[src/rtl/multi_pulse_stretcher_pkg.sv]
// Shared definitions for the multi-channel pulse stretcher: default sizing,
// trigger-mode encodings and the per-cycle trigger classification.
package multi_pulse_stretcher_pkg;

    localparam int DEF_NUM_CH = 4;
    localparam int DEF_CNT_W  = 8;

    // Trigger-mode encodings for the EDGE_DET parameter.
    localparam int EDGE_DET_LEVEL = 0;
    localparam int EDGE_DET_RISE  = 1;

    // Longest window the default counter width can express.
    localparam int MAX_LEN = (1 << DEF_CNT_W) - 1;

    // What a channel does with the trigger seen in the current cycle.
    typedef enum logic [1:0] {
        TRIG_NONE   = 2'd0,
        TRIG_ACCEPT = 2'd1,
        TRIG_DROP   = 2'd2
    } trig_act_e;

endpackage

[src/rtl/multi_pulse_stretcher_chan.sv]
// One stretcher channel: trigger detection, window down-counter and the
// registered pulse_out / trig_drop flags.
module multi_pulse_stretcher_chan
    import multi_pulse_stretcher_pkg::*;
#(
    parameter int CNT_W    = DEF_CNT_W,
    parameter int EDGE_DET = EDGE_DET_RISE
) (
    input  logic             clk,
    input  logic             rst_n,
    input  logic             enable,
    input  logic             retrig_en,
    input  logic [CNT_W-1:0] stretch_len,
    input  logic             pulse_in,
    output logic             pulse_out,
    output logic             trig_drop
);

    logic             prev_q, prev_d;
    logic             out_q, out_d;
    logic             drop_q, drop_d;
    logic [CNT_W-1:0] cnt_q, cnt_d;

    logic [CNT_W-1:0] len_m1;
    logic             trig;
    logic             mid_window;
    trig_act_e        act;

    // Trigger detection and classification; a zero length behaves as one cycle,
    // so the reload value is simply stretch_len-1 clamped at zero.
    always_comb begin
        len_m1     = (stretch_len == '0) ? '0 : stretch_len - CNT_W'(1);
        trig       = (EDGE_DET == EDGE_DET_RISE) ? (pulse_in & ~prev_q) : pulse_in;
        // On the last high cycle (cnt==0) a trigger is a fresh start, not a retrigger.
        mid_window = out_q && (cnt_q != '0);
        act        = TRIG_NONE;
        if (enable && trig) begin
            act = (mid_window && !retrig_en) ? TRIG_DROP : TRIG_ACCEPT;
        end
    end

    // Next-state for the window counter, output and drop flag.
    always_comb begin
        prev_d = pulse_in;
        out_d  = out_q;
        cnt_d  = cnt_q;
        drop_d = 1'b0;
        case (act)
            TRIG_ACCEPT: begin
                out_d = 1'b1;
                cnt_d = len_m1;
            end
            TRIG_DROP: begin
                drop_d = 1'b1;
                cnt_d  = cnt_q - CNT_W'(1);
            end
            default: begin
                if (out_q) begin
                    if (cnt_q != '0) begin
                        cnt_d = cnt_q - CNT_W'(1);
                    end else begin
                        out_d = 1'b0;
                    end
                end
            end
        endcase
    end

    // Channel state registers with asynchronous clear.
    always_ff @(posedge clk or negedge rst_n) begin
        if (!rst_n) begin
            prev_q <= 1'b0;
            out_q  <= 1'b0;
            drop_q <= 1'b0;
            cnt_q  <= '0;
        end else begin
            prev_q <= prev_d;
            out_q  <= out_d;
            drop_q <= drop_d;
            cnt_q  <= cnt_d;
        end
    end

    assign pulse_out = out_q;
    assign trig_drop = drop_q;

endmodule

[src/rtl/multi_pulse_stretcher.sv]
// Multi-channel pulse stretcher: NUM_CH independent channels sharing the
// length and mode controls, plus a combinational busy summary.
module multi_pulse_stretcher
    import multi_pulse_stretcher_pkg::*;
#(
    parameter int NUM_CH   = DEF_NUM_CH,
    parameter int CNT_W    = DEF_CNT_W,
    parameter int EDGE_DET = EDGE_DET_RISE
) (
    input  logic              clk,
    input  logic              rst_n,
    input  logic              enable,
    input  logic              retrig_en,
    input  logic [CNT_W-1:0]  stretch_len,
    input  logic [NUM_CH-1:0] pulse_in,
    output logic [NUM_CH-1:0] pulse_out,
    output logic [NUM_CH-1:0] trig_drop,
    output logic              busy
);

    for (genvar g = 0; g < NUM_CH; g++) begin : g_chan
        multi_pulse_stretcher_chan #(
            .CNT_W    (CNT_W),
            .EDGE_DET (EDGE_DET)
        ) u_chan (
            .clk         (clk),
            .rst_n       (rst_n),
            .enable      (enable),
            .retrig_en   (retrig_en),
            .stretch_len (stretch_len),
            .pulse_in    (pulse_in[g]),
            .pulse_out   (pulse_out[g]),
            .trig_drop   (trig_drop[g])
        );
    end

    // busy follows the registered outputs directly, so it clears with reset.
    always_comb begin
        busy = |pulse_out;
    end

endmodule
[config.mk]
export PLATFORM = ihp-sg13g2
export DESIGN_NAME = multi_pulse_stretcher
export DESIGN_NICKNAME = d
export VERILOG_FILES = /design/src/rtl/multi_pulse_stretcher_pkg.sv /design/src/rtl/multi_pulse_stretcher_chan.sv /design/src/rtl/multi_pulse_stretcher.sv
export SDC_FILE = /design/constraint.sdc
export NUM_CORES = 1
export LEC_CHECK = 0
export BUFFER_PORTS_ARGS = -buffer_cell sg13g2_buf_2
export CORE_UTILIZATION = 55
export CTS_CLUSTER_SIZE = 8
export DETAILED_ROUTE_END_ITERATION = 10
export GPL_TIMING_DRIVEN = 0
export PLACE_DENSITY = 0.81
export SLEW_MARGIN = 30
export SYNTH_ARGS = -nofsm -noshare
export SYNTH_HDL_FRONTEND = slang
export SYNTH_SLANG_ARGS = --single-unit
[constraint.sdc]
create_clock -name clk -period 1.1 [get_ports clk]
set_input_delay 0.11 -clock clk [delete_from_list [all_inputs] [get_ports clk]]
set_output_delay 0.11 -clock clk [all_outputs]
set_load 0.01 [all_outputs]
# Word level (Yosys, flattened, before mapping)
# Cells that the tools add are included.
[totals] reg_bits=44 latch_bits=0 wordCells=105 rom_bits=0 output_inout_bits=9 ram_bits=0 n_memories=0 in_bits=16
[op_classes] mux=37 n_bitwise=8 shifts=0 n_reduce_logical=31 multipliers=0 order_cmp=0 add_sub_neg=5 n_div=0 eq_ne=8
[op_table] op="$mux 8" count=9
[op_table] op="$pmux 8 s2" count=4
[op_table] op="$sub 8x1->8 const B" count=5
[op_table] op="$reduce_bool 8->1" count=4
[op_table] op="$reduce_bool 3->1" count=8
[op_table] op="$mux 2" count=8
[op_table] op="$logic_and 1x1->1" count=12
[op_table] op="$mux 1" count=12
[op_table] op="$eq 2x1->1 const B" count=4
[op_table] op="$eq 2x2->1 const B" count=4
[op_table] op="$logic_not 8->1" count=1
[op_table] op="$pmux 1 s2" count=4
[op_table] op="$reduce_and 2->1" count=4
[op_table] op="$and 1x1->1" count=4
[op_table] op="$not 1->1" count=4
[op_table] op="$reduce_or 4->1" count=1
[op_table] op="$logic_not 1->1" count=1

# Depth between registers and ports, before layout
# Gate-level depths: netlist of run 1.
[depth] ltp_word=8 mapped_depth=7

# Hierarchy
# Synthesis of run 1 repeated with hierarchy kept, for this count alone.
[hier_totals] cells_unflattened=381 area_unflattened_um2=5537.4
[by_module_without_submodules] mod="multi_pulse_stretcher_chan" cells_each=95 n_inst=4 area_each_um2=1380.7
[by_module_without_submodules] mod="multi_pulse_stretcher" cells_each=1 n_inst=1 area_each_um2=14.5

# Worst setup path before layout of run 1
# No wires, ideal clock.
[synth_timing] kind="register to register" start="register g_chan[0].u_chan.cnt_q[3]" end="register g_chan[0].u_chan.cnt_q[3]" t_arrival_ps=893 setup_time_ps=117 stages_incl_launch_ff=6 path_slack_ps=90 path_cell_list="dfrbpq_1 > or4_1 > nor3_2 > o21ai_1 > o21ai_1 > a21o_1"
[synth_via] elab_chain_cells=8 elab_cells_between_ends=14
[synth_lines] item="start, declared" line_no="multi_pulse_stretcher_chan.sv:22" text="logic [CNT_W-1:0] cnt_q, cnt_d;"
[synth_lines] item="start signal, assigned" line_no="multi_pulse_stretcher_chan.sv:80" text="cnt_q <= cnt_d;"
[synth_lines] item="branches (longest 8 deep; another with $sub 8x1->8)"
# Parallel ways; which one is timed is not known. The select of a mux whose other input is x is not followed.
# A chain may end at the register's enable or synchronous reset.

# Worst setup path after layout of run 1
[layout_timing] start="register g_chan[1].u_chan.cnt_q[0]" end="register g_chan[1].u_chan.cnt_q[6]"
[layout_via] elab_chain_cells=8 elab_cells_between_ends=14
[layout_lines] item="start, declared" line_no="multi_pulse_stretcher_chan.sv:22"
[layout_lines] item="start signal, assigned" line_no="multi_pulse_stretcher_chan.sv:80"
[layout_lines] item="branches (longest 8 deep; another with $sub 8x1->8)"
# Parallel ways; which one is timed is not known. The select of a mux whose other input is x is not followed.

==> metrics.md, run 1 <==
| Metric | Value |
|---|---|
| Status | `finished, violations left` |
| Failing checks | `setup timing` |
| Worst path required time | `1.22 ns` |
| GRT Util Overall | `9.05%` |
| Switching share of total power | `29.7%` |
| Finish-stage setup viols | `9` |
| Hold Path Class | `in -> reg` |
| Max-fanout violation count | `0` |
| 1st-iter DRT viols | `292` |
| R2r startpoint | `g_chan[1].u_chan.cnt_q[0]$_DFFE_PN0P_` |
| Max incr delay on CP | `0.21 ns` |
| Crit path DAT | `1.28 ns` |
| Layout cell share with drive strength beyond 1 | `22.0%` |
| Reg power frac | `57.5%` |
| Max Root-Sink Buffers | `2` |
| Crit path max-delay family | `compound AO/OA/AOI/OAI gates` |
| Post-synthesis area per instance | `14.3 µm²` |
| Post-synthesis net count | `384` |
| Routed via count | `3,178` |
| Worst path buffer plus inverter count | `2` |
| Worst-Margin Slew | `0.451 ns` |
| CP Capture Type | `flip-flop` |
| Drt first pass iters | `4` |
| I/O Pins | `25` |
| Setup crit start | `g_chan[1].u_chan.cnt_q[0]$_DFFE_PN0P_` |
| Top FF cell, synth | `dfrbpq_1` |
| Worst Hold Slack | `0.125 ns` |
| Setup slack after layout | `-0.0598 ns` |
| Area leader, netlist | `dfrbpq_1` |
| RSZ-0062 raised after global routing | `true` |
| Max cap viols | `0` |
| LEAKAGE | `216 nW` |
| Initial Util | `57.2%` |
| WS Path Type | `reg -> reg` |
| Power per cell area | `899 nW/µm²` |
| Gpl congestion | `0.515` |
| Routed wire per std cell | `26.3 µm` |
| Total CTS buffers | `9` |
| Die Span Y | `133 µm` |
| Logic pwr share | `30.2%` |
| Mapped Cells | `368` |
| Number of antenna violations at the first check in global routing | `0` |
| Diode count | `0` |
| P_int | `4.01 mW` |
| Largest net degree at the start of global routing | `9` |
| N_taps | `0` |
| Synthesized area | `5270 µm²` |
| Htree depth | `3` |
| Synth top area share | `40.9%` |
| Core area | `9210 µm²` |
| Layout Nets | `478` |
| Worst slew margin | `82.0%` |
| Max Freq | `0.862 GHz` |
| #FFs+latches synth | `44` |
| Most common cell in the synthesized netlist | `dfrbpq_1` |
| Clock Power Share | `12.4%` |
| Startpoint Class | `flip-flop` |
| Layout Skew | `0.00586 ns` |
| DRC violations left | `0` |
| Tmin final | `1.16 ns` |
| Die area | `17,700 µm²` |
| Worst vdd ir | `6.22 mV` |
| Die outline width | `133 µm` |
| Area delta synth->final | `20.2%` |
| CTS Sinks | `44` |
| R2r setup slk | `-0.06 ns` |
| Hold Crit Start | `retrig_en` |
| Crit path cell chain | `buf_8 > buf_16 > nor4_2 > a21oi_2 > a21oi_2 > mux2_1` |
| IO Port Bufs | `23` |
| First-pass GRT wire length | `18.3 mm` |
| NetSw | `1.69 mW` |
| Post-synthesis sequential area ratio | `40.9%` |
| Dpl hpwl | `8.24 mm` |
| Final Max Tran Viols | `0` |
| Crit Path Max Fanout | `8` |
| Final Cycle Share | `105%` |
| Row count | `25` |
| CTS tree | `built` |
| Vias/cell | `6.85` |
| Clock latency on the worst-skew pair | `0.24 ns` |
| Power Total | `5.70 mW` |
| Total congestion overflow | `0` |
| Crit path top cell by count | `a21oi_2` |
| Clock slew at reported path FFs | `0.05 ns` |
| Top cells by area, synth | `dfrbpq_1, o21ai_1, nand2_1` |
| Slowest CP cell | `mux2_1` |
| Routed WL | `12.2 mm` |
| Synthesis Warnings | `1` |
| Vias in the first global route | `2,832` |
| Post-DRT Antenna Nets | `0` |
| Final Hold Vio Count | `0` |
| Top cells by count, synth | `dfrbpq_1, o21ai_1, nand2_1` |
| Root Driver | `buf_4` |
| Synth cell types | `33` |
==> layer usage <==
layer	vias to the layer above	wire length, µm	track usage [%]	share of wire, %
Metal1	1529	-	-	-
Metal2	1480	6050	24.2	50
Metal3	169	5160	13.1	42
Metal4	0	977	0.400	8.0
Metal5	-	0	0	0
==> cells in the final DEF (no fill, tap or decap), types with 8 or more instances in the layout <==
cell	n
dfrbpq_1	35
nor2_1	27
o21ai_1	43
nand3_1	18
nor3_1	13
nor4_2	8
buf_4	15
dfrbpq_2	9
buf_1	52
a21oi_2	8
nand2b_1	16
buf_2	41
a21oi_1	21
nand2_1	33
inv_1	20
a22oi_1	18
nor2b_1	9
==> area by class of cell <==
cell class	count	area, µm²
multi-input cells	282	2910
fillers	459	2870
flip-flops and latches	44	2170
repair buffers	85	800
plain buffers	21	194
clock buffers	9	131
inverters	19	109
clock inverters	4	21.8
==> worst min-delay path, cell delays in order <==
cell and delay (ns):
buf_4 0.08, nor3_1 0.04, a21oi_1 0.05, o21ai_1 0.05
==> sequential cells by signal, summed over array words and instances (netlist names) <==
| signal | cells |
|---|---|
| g_chan.u_chan.cnt_q | 32 |
| g_chan.u_chan.prev_q | 4 |
| g_chan.u_chan.pulse_out | 4 |
| g_chan.u_chan.trig_drop | 4 |
==> per-stage QoR <==
stage | instance area, µm² | worst slack [ns] | TNS (ns) | util [%] | std cells
5_1_grt | 6340 | -0.0996 | -1.04 | 68.8 | 464
3_3_place_gp | 5480 | -0.0936 | -0.603 | 59.5 | 391
6_report | 6340 | -0.0598 | -0.355 | 68.8 | 464
4_1_cts | 5990 | -0.0470 | -0.0657 | 65.1 | 439
3_5_place_dp | 5610 | -0.268 | -4.00 | 60.9 | 409
2_1_floorplan | 5270 | 0.0897 | 0 | - | 368
==> cell families after synthesis <==
group	count (synthesis)	synth area share [%]
and+or+nand+nor	168	30.0
AOI/OAI and AO/OA	104	20.4
DFF	44	40.9
buffers and inverters	42	5.85
xor gates and xnor gates	8	2.20
muxes	2	0.723
==> power by group through the flow <==
stage	Combinational, mW	Clock [mW]	Sequential (mW)
3_3_place_gp	1.30	0	3.19
5_1_grt	1.90	0.775	3.32
3_5_place_dp	1.39	0	3.21
6_report	1.72	0.704	3.27
4_1_cts	1.46	0.709	3.21
2_1_floorplan	1.10	0	3.11
==> path summary, 6_finish.rpt <==
kind,endpoint,cells after the start
min in group asynchronous,g_chan[1].u_chan.trig_drop$_DFF_PN0_,2
min reg2reg,g_chan[3].u_chan.cnt_q[7]$_DFFE_PN0P_,2
max,g_chan[1].u_chan.cnt_q[6]$_DFFE_PN0P_,6
max reg2reg,g_chan[1].u_chan.cnt_q[6]$_DFFE_PN0P_,6
min,g_chan[3].u_chan.cnt_q[6]$_DFFE_PN0P_,4
max in group asynchronous,g_chan[3].u_chan.cnt_q[0]$_DFFE_PN0P_,4
==> what timing repair did <==
action	4_1_cts	5_1_grt
gates resized for setup	19	30
hold buffers	4	0
hold endpoints to repair	4	0
setup buffers	13	27
setup endpoints to repair	28	32
pin swaps	11	22
Note: power is estimated with default switching activity, not from simulation.
==> run 2, diff against run 1 <==
--- a/config.mk
+++ b/config.mk
@@ -10,7 +10,7 @@
 export CTS_CLUSTER_SIZE = 8
 export DETAILED_ROUTE_END_ITERATION = 10
 export GPL_TIMING_DRIVEN = 0
-export PLACE_DENSITY = 0.81
+export PLACE_DENSITY = 0.78
 export SLEW_MARGIN = 30
 export SYNTH_ARGS = -nofsm -noshare
 export SYNTH_HDL_FRONTEND = slang
==> constraint.sdc (replaced) <==
create_clock -name clk -period 1 [get_ports clk]
set_input_delay 0.1 -clock clk [delete_from_list [all_inputs] [get_ports clk]]
set_output_delay 0.1 -clock clk [all_outputs]
set_load 0.01 [all_outputs]
==> run 2 against run 1 <==
The flow still finishes with violations (setup timing). Clock power up 11%. Critical endpoint is now g_chan[0].u_chan.cnt_q[6]$_DFFE_PN0P_. Largest power group unchanged. Highest routed layer is now Metal5. Sequential share of layout area down 2.0 points. Maximum frequency up 6.4%.
==> metrics.md, run 2 (synthesis results as in run 1) <==
| Metric | Value |
|---|---|
| Status | `finished, violations left` |
| Failing checks | `setup timing` |
| Largest net degree at the start of global routing | `9` |
| Layout Cells excl Fill | `508` |
| GRT Util Overall | `9.53%` |
| Max Root-Sink Buffers | `2` |
| First-pass GRT wire length | `19.0 mm` |
| Diode count | `0` |
| Max Freq | `0.918 GHz` |
| Vias in the first global route | `3,027` |
| CP Capture Type | `flip-flop` |
| Worst-Margin Slew | `0.345 ns` |
| Post-DRT Antenna Nets | `0` |
| Worst slew margin | `86.3%` |
| Area delta synth->final | `29.5%` |
| CTS tree | `built` |
| Most frequent cells in the layout | `buf_1, o21ai_1, buf_2` |
| Gpl congestion | `0.536` |
| Total CTS buffers | `9` |
| WL Metal3 | `5.52 mm` |
| Routed WL | `13.4 mm` |
| Total congestion overflow | `0` |
| IO Port Bufs | `23` |
| N_taps | `0` |
| Htree depth | `3` |
| Max-fanout violation count | `0` |
| Die area | `17,700 µm²` |
| Die outline width | `133 µm` |
| Most common cell after layout, fill and taps aside | `buf_1` |
| Final Cycle Share | `109%` |
| I/O Pins | `25` |
| LEAKAGE | `195 nW` |
| Core area | `9210 µm²` |
| Clock latency on the worst-skew pair | `0.24 ns` |
| Clock slew at reported path FFs | `0.05 ns` |
| Routed wl Metal4 | `1.14 mm` |
| Max reg flops | `32` |
| Vias/cell | `6.70` |
| Crit path DAT | `1.21 ns` |
| Setup slack after layout | `-0.0898 ns` |
| Worst path required time | `1.12 ns` |
| Layout Nets | `522` |
| Most flop-heavy register | `g_chan.u_chan.cnt_q` |
| Routed wire per std cell | `26.3 µm` |
| Startpoint Class | `flip-flop` |
| Final Cell Area | `6830 µm²` |
| Root Driver | `buf_4` |
| Hold Path Class | `in -> reg` |
| DRC violations left | `0` |
| Worst vdd ir | `7.71 mV` |
| Die Span Y | `133 µm` |
| Final Max Tran Viols | `0` |
| Layout Skew | `0.00436 ns` |
| Layout cell share with drive strength beyond 1 | `27.8%` |
| Number of antenna violations at the first check in global routing | `0` |
| Final Hold Vio Count | `0` |
| Tmin final | `1.09 ns` |
| Drt first pass iters | `4` |
| Routed via count | `3,403` |
| Dpl hpwl | `7.84 mm` |
| RSZ-0062 raised after global routing | `true` |
| Initial Util | `57.2%` |
| CTS Sinks | `44` |
| Placed cells | `408` |
| 1st-iter DRT viols | `361` |
| Finish-stage setup viols | `30` |
| Max cap viols | `0` |
| Wl on Metal2 | `6.70 mm` |
| Worst Hold Slack | `0.155 ns` |
| Power per cell area | `979 nW/µm²` |
| WS Path Type | `reg -> reg` |
| Post-DP Area | `5610 µm²` |
| Row count | `25` |
| Crit Path Max Fanout | `4` |
-- run 2: changes by cell type in the layout (fill, tap and decap cells not counted), moves of 5 or more --
cell      previous run  this run
a21oi_1             21        16
a21oi_2              8        13
buf_1               52        94
buf_8                2         7
dfrbpq_1            35        19
dfrbpq_2             9        25
nor3_1              13         7
nor3_2               7        13
-- run 2: final timing paths --
check	start	to	slack (ns)	cells after the start
min in group asynchronous	rst_n	g_chan[2].u_chan.prev_q$_DFF_PN0_	0.20	2
setup / recovery	g_chan[0].u_chan.cnt_q[3]$_DFFE_PN0P_	g_chan[0].u_chan.cnt_q[6]$_DFFE_PN0P_	-0.09	7
hold / removal	stretch_len[7]	g_chan[0].u_chan.cnt_q[7]$_DFFE_PN0P_	0.15	3
setup reg to reg	g_chan[0].u_chan.cnt_q[3]$_DFFE_PN0P_	g_chan[0].u_chan.cnt_q[6]$_DFFE_PN0P_	-0.09	7
hold reg to reg	g_chan[2].u_chan.cnt_q[4]$_DFFE_PN0P_	g_chan[2].u_chan.cnt_q[4]$_DFFE_PN0P_	0.33	2
max in group asynchronous	rst_n	g_chan[2].u_chan.cnt_q[2]$_DFFE_PN0P_	0.41	3
-- run 2: layout make-up --
type,count,area [µm²]
clock buffers,9,131
flip-flops and latches,44,2200
repair buffers,133,1200
inverters,19,109
fillers,413,2380
plain buffers,17,145
multi-input cells,282,3020
clock inverters,4,21.8
-- run 2: critical path, cell delays in order, from the launching register on --
cell and delay, ns:
dfrbpq_2 0.20, buf_2 0.08, nor4_2 0.19, nand3_1 0.16, buf_2 0.12, buf_1 0.07
a21oi_1 0.08, o21ai_1 0.07
-- run 2: through the flow --
| stage | util, % | setup slack, ns | power [mW] | setup TNS, ns |
|---|---|---|---|---|
| 5_1_grt | 74.1 | -0.148 | 7.02 | -3.23 |
| 6_report | 74.1 | -0.0898 | 6.68 | -1.28 |
| 4_1_cts | 68.1 | -0.0640 | 6.15 | -0.188 |
| 2_1_floorplan | - | 0.000305 | 4.63 | 0 |
| 3_5_place_dp | 61.0 | -0.349 | 5.05 | -7.41 |
| 3_3_place_gp | 59.6 | -0.180 | 4.95 | -3.55 |
-- run 2: power breakdown --
part	internal (mW)	switching (mW)	total, mW
clock network	0.344	0.436	0.780
registers	3.15	0.452	3.60
logic	1.13	1.17	2.30
-- run 2: timing repair --
item	in CTS	in global routing
endpoints found under the hold margin	4	0
hold buffers	4	0
setup buffers	40	51
gates resized for setup	50	49
endpoints found under the setup margin	35	34
pin swaps	24	39
-- run 2: metal layers --
metal | track usage [%] | share of wire (%)
Metal2 | 25.3 | 50
Metal3 | 14.1 | 41
Metal4 | 0.107 | 8.5
Metal5 | 0 | 0.022
==> run 3, diff against run 2 <==
==> constraint.sdc (replaced) <==
create_clock -name clk -period 1 [get_ports clk]
set_input_delay 0.05 -clock clk [delete_from_list [all_inputs] [get_ports clk]]
set_output_delay 0.05 -clock clk [all_outputs]
set_load 0.01 [all_outputs]
==> run 3 against run 2 <==
The flow still finishes with violations (setup timing). Design area shrank 0.69%. Clock-buffer cell count stayed put. Clock power fell by 2%. Highest routed layer is now Metal4.
==> metrics.md, run 3 (synthesis results as in run 1) <==
| Metric | Value |
|---|---|
| Status | `finished, violations left` |
| Failing checks | `setup timing` |
| Diode count | `0` |
| Crit Path Max Fanout | `7` |
| Filler cells | `421` |
| Worst slew margin | `82.2%` |
| Most common cell after layout, fill and taps aside | `buf_1` |
| DRC violations left | `0` |
| Worst path required time | `1.10 ns` |
| Clock slew at reported path FFs | `0.05 ns` |
| Layout Nets | `518` |
| IO Port Bufs | `23` |
| Setup slack after layout | `-0.0957 ns` |
| Row count | `25` |
| LEAKAGE | `196 nW` |
| Worst vdd ir | `6.85 mV` |
| Max cap viols | `0` |
| Die Span Y | `133 µm` |
| Die outline width | `133 µm` |
| RSZ-0062 raised after global routing | `true` |
| Number of antenna violations at the first check in global routing | `0` |
| Final Cycle Share | `110%` |
| Final Cell Area | `6780 µm²` |
| Routed via count | `3,386` |
| Max-fanout violation count | `0` |
| Max reg flops | `32` |
| WS Path Type | `reg -> reg` |
| Power per cell area | `976 nW/µm²` |
| Startpoint Class | `flip-flop` |
| Total congestion overflow | `0` |
| Hold Path Class | `in -> reg` |
| Area delta synth->final | `28.6%` |
| Post-DP Area | `5610 µm²` |
| Dpl hpwl | `7.84 mm` |
| Layout Cells excl Fill | `504` |
| Htree depth | `3` |
| CTS Sinks | `44` |
| Layout Skew | `0.00439 ns` |
| Crit path DAT | `1.20 ns` |
| Core area | `9210 µm²` |
| Total CTS buffers | `9` |
| Routed WL | `13.1 mm` |
| Max Root-Sink Buffers | `2` |
| Most frequent cells in the layout | `buf_1, o21ai_1, buf_2` |
| Initial Util | `57.2%` |
| GRT Util Overall | `9.54%` |
| Post-DRT Antenna Nets | `0` |
| Tmin final | `1.10 ns` |
| Clock latency on the worst-skew pair | `0.23 ns` |
| CP Capture Type | `flip-flop` |
| Die area | `17,700 µm²` |
| Most flop-heavy register | `g_chan.u_chan.cnt_q` |
| Vias in the first global route | `3,023` |
| Final Max Tran Viols | `0` |
| Gpl congestion | `0.536` |
| Layout cell share with drive strength beyond 1 | `26.4%` |
| N_taps | `0` |
| I/O Pins | `25` |
| 1st-iter DRT viols | `332` |
| Final Hold Vio Count | `0` |
| Vias/cell | `6.72` |
| Drt first pass iters | `5` |
| CTS tree | `built` |
| Root Driver | `buf_4` |
| Max Freq | `0.913 GHz` |
| Placed cells | `408` |
| Finish-stage setup viols | `28` |
| First-pass GRT wire length | `19.0 mm` |
| Worst-Margin Slew | `0.448 ns` |
| Routed wire per std cell | `26.0 µm` |
| Largest net degree at the start of global routing | `9` |
[run 3: final timing paths]
path | from | to | slack, ns | cells after the start
setup / recovery | g_chan[1].u_chan.cnt_q[1]$_DFFE_PN0P_ | g_chan[1].u_chan.cnt_q[2]$_DFFE_PN0P_ | -0.1 | 6
hold / removal | stretch_len[7] | g_chan[0].u_chan.cnt_q[7]$_DFFE_PN0P_ | 0.11 | 3
setup reg to reg | g_chan[1].u_chan.cnt_q[1]$_DFFE_PN0P_ | g_chan[1].u_chan.cnt_q[2]$_DFFE_PN0P_ | -0.1 | 6
hold reg to reg | g_chan[0].u_chan.cnt_q[1]$_DFFE_PN0P_ | g_chan[0].u_chan.cnt_q[1]$_DFFE_PN0P_ | 0.33 | 2
max in group asynchronous | rst_n | g_chan[2].u_chan.cnt_q[2]$_DFFE_PN0P_ | 0.48 | 3
min in group asynchronous | rst_n | g_chan[2].u_chan.prev_q$_DFF_PN0_ | 0.14 | 2
[run 3: per-stage QoR]
| stage | TNS [ns] | worst slack (ns) | utilization [%] | total power, mW | hold WS [ns] |
|---|---|---|---|---|---|
| 3_5_place_dp | -6.41 | -0.299 | 61.0 | 5.05 | 0.157 |
| 2_1_floorplan | 0 | 0.000305 | - | 4.63 | 0.0822 |
| 3_3_place_gp | -2.74 | -0.167 | 59.6 | 4.95 | 0.154 |
| 6_report | -1.41 | -0.0957 | 73.6 | 6.61 | 0.114 |
| 5_1_grt | -2.98 | -0.154 | 73.6 | 6.97 | 0.103 |
| 4_1_cts | -0.188 | -0.0640 | 68.0 | 6.15 | 0.101 |
[run 3: where the power goes]
| group | internal [mW] | switching, mW | total, mW |
|---|---|---|---|
| clock network | 0.343 | 0.424 | 0.767 |
| logic | 1.10 | 1.16 | 2.26 |
| registers | 3.15 | 0.436 | 3.59 |
| total | 4.59 | 2.02 | 6.61 |
[run 3: final cells by class]
class / count / area [µm²] / area share (%)
multi-input combinational: 282 / 2980 / 44.0
sequential: 44 / 2200 / 32.4
timing repair buffer: 129 / 1190 / 17.6
buffer: 17 / 145 / 2.14
clock buffer: 9 / 131 / 1.93
inverter: 19 / 109 / 1.61
clock inverter: 4 / 21.8 / 0.321
[run 3: what timing repair did]
action,4_1_cts,5_1_grt
gates resized for setup,48,44
pin swaps,23,44
endpoints found under the hold margin,4,0
endpoints found under the setup margin,35,34
setup buffers,39,48
hold buffers,4,0
[run 3: routing by layer]
| metal | GRT usage (%) | wire length [µm] | vias to the layer above |
|---|---|---|---|
| Metal5 | 0 | 0 | - |
| Metal1 | - | - | 1606 |
| Metal3 | 13.9 | 5470 | 198 |
| Metal2 | 25.7 | 6630 | 1582 |
| Metal4 | 0.107 | 1000 | 0 |
[run 3: worst max-delay path: stages (launching register included)]
cell and delay (ns):
dfrbpq_2 0.21, buf_2 0.08, nor4_2 0.17, a21oi_2 0.12
a21oi_2 0.18, a22oi_1 0.13, o21ai_1 0.07
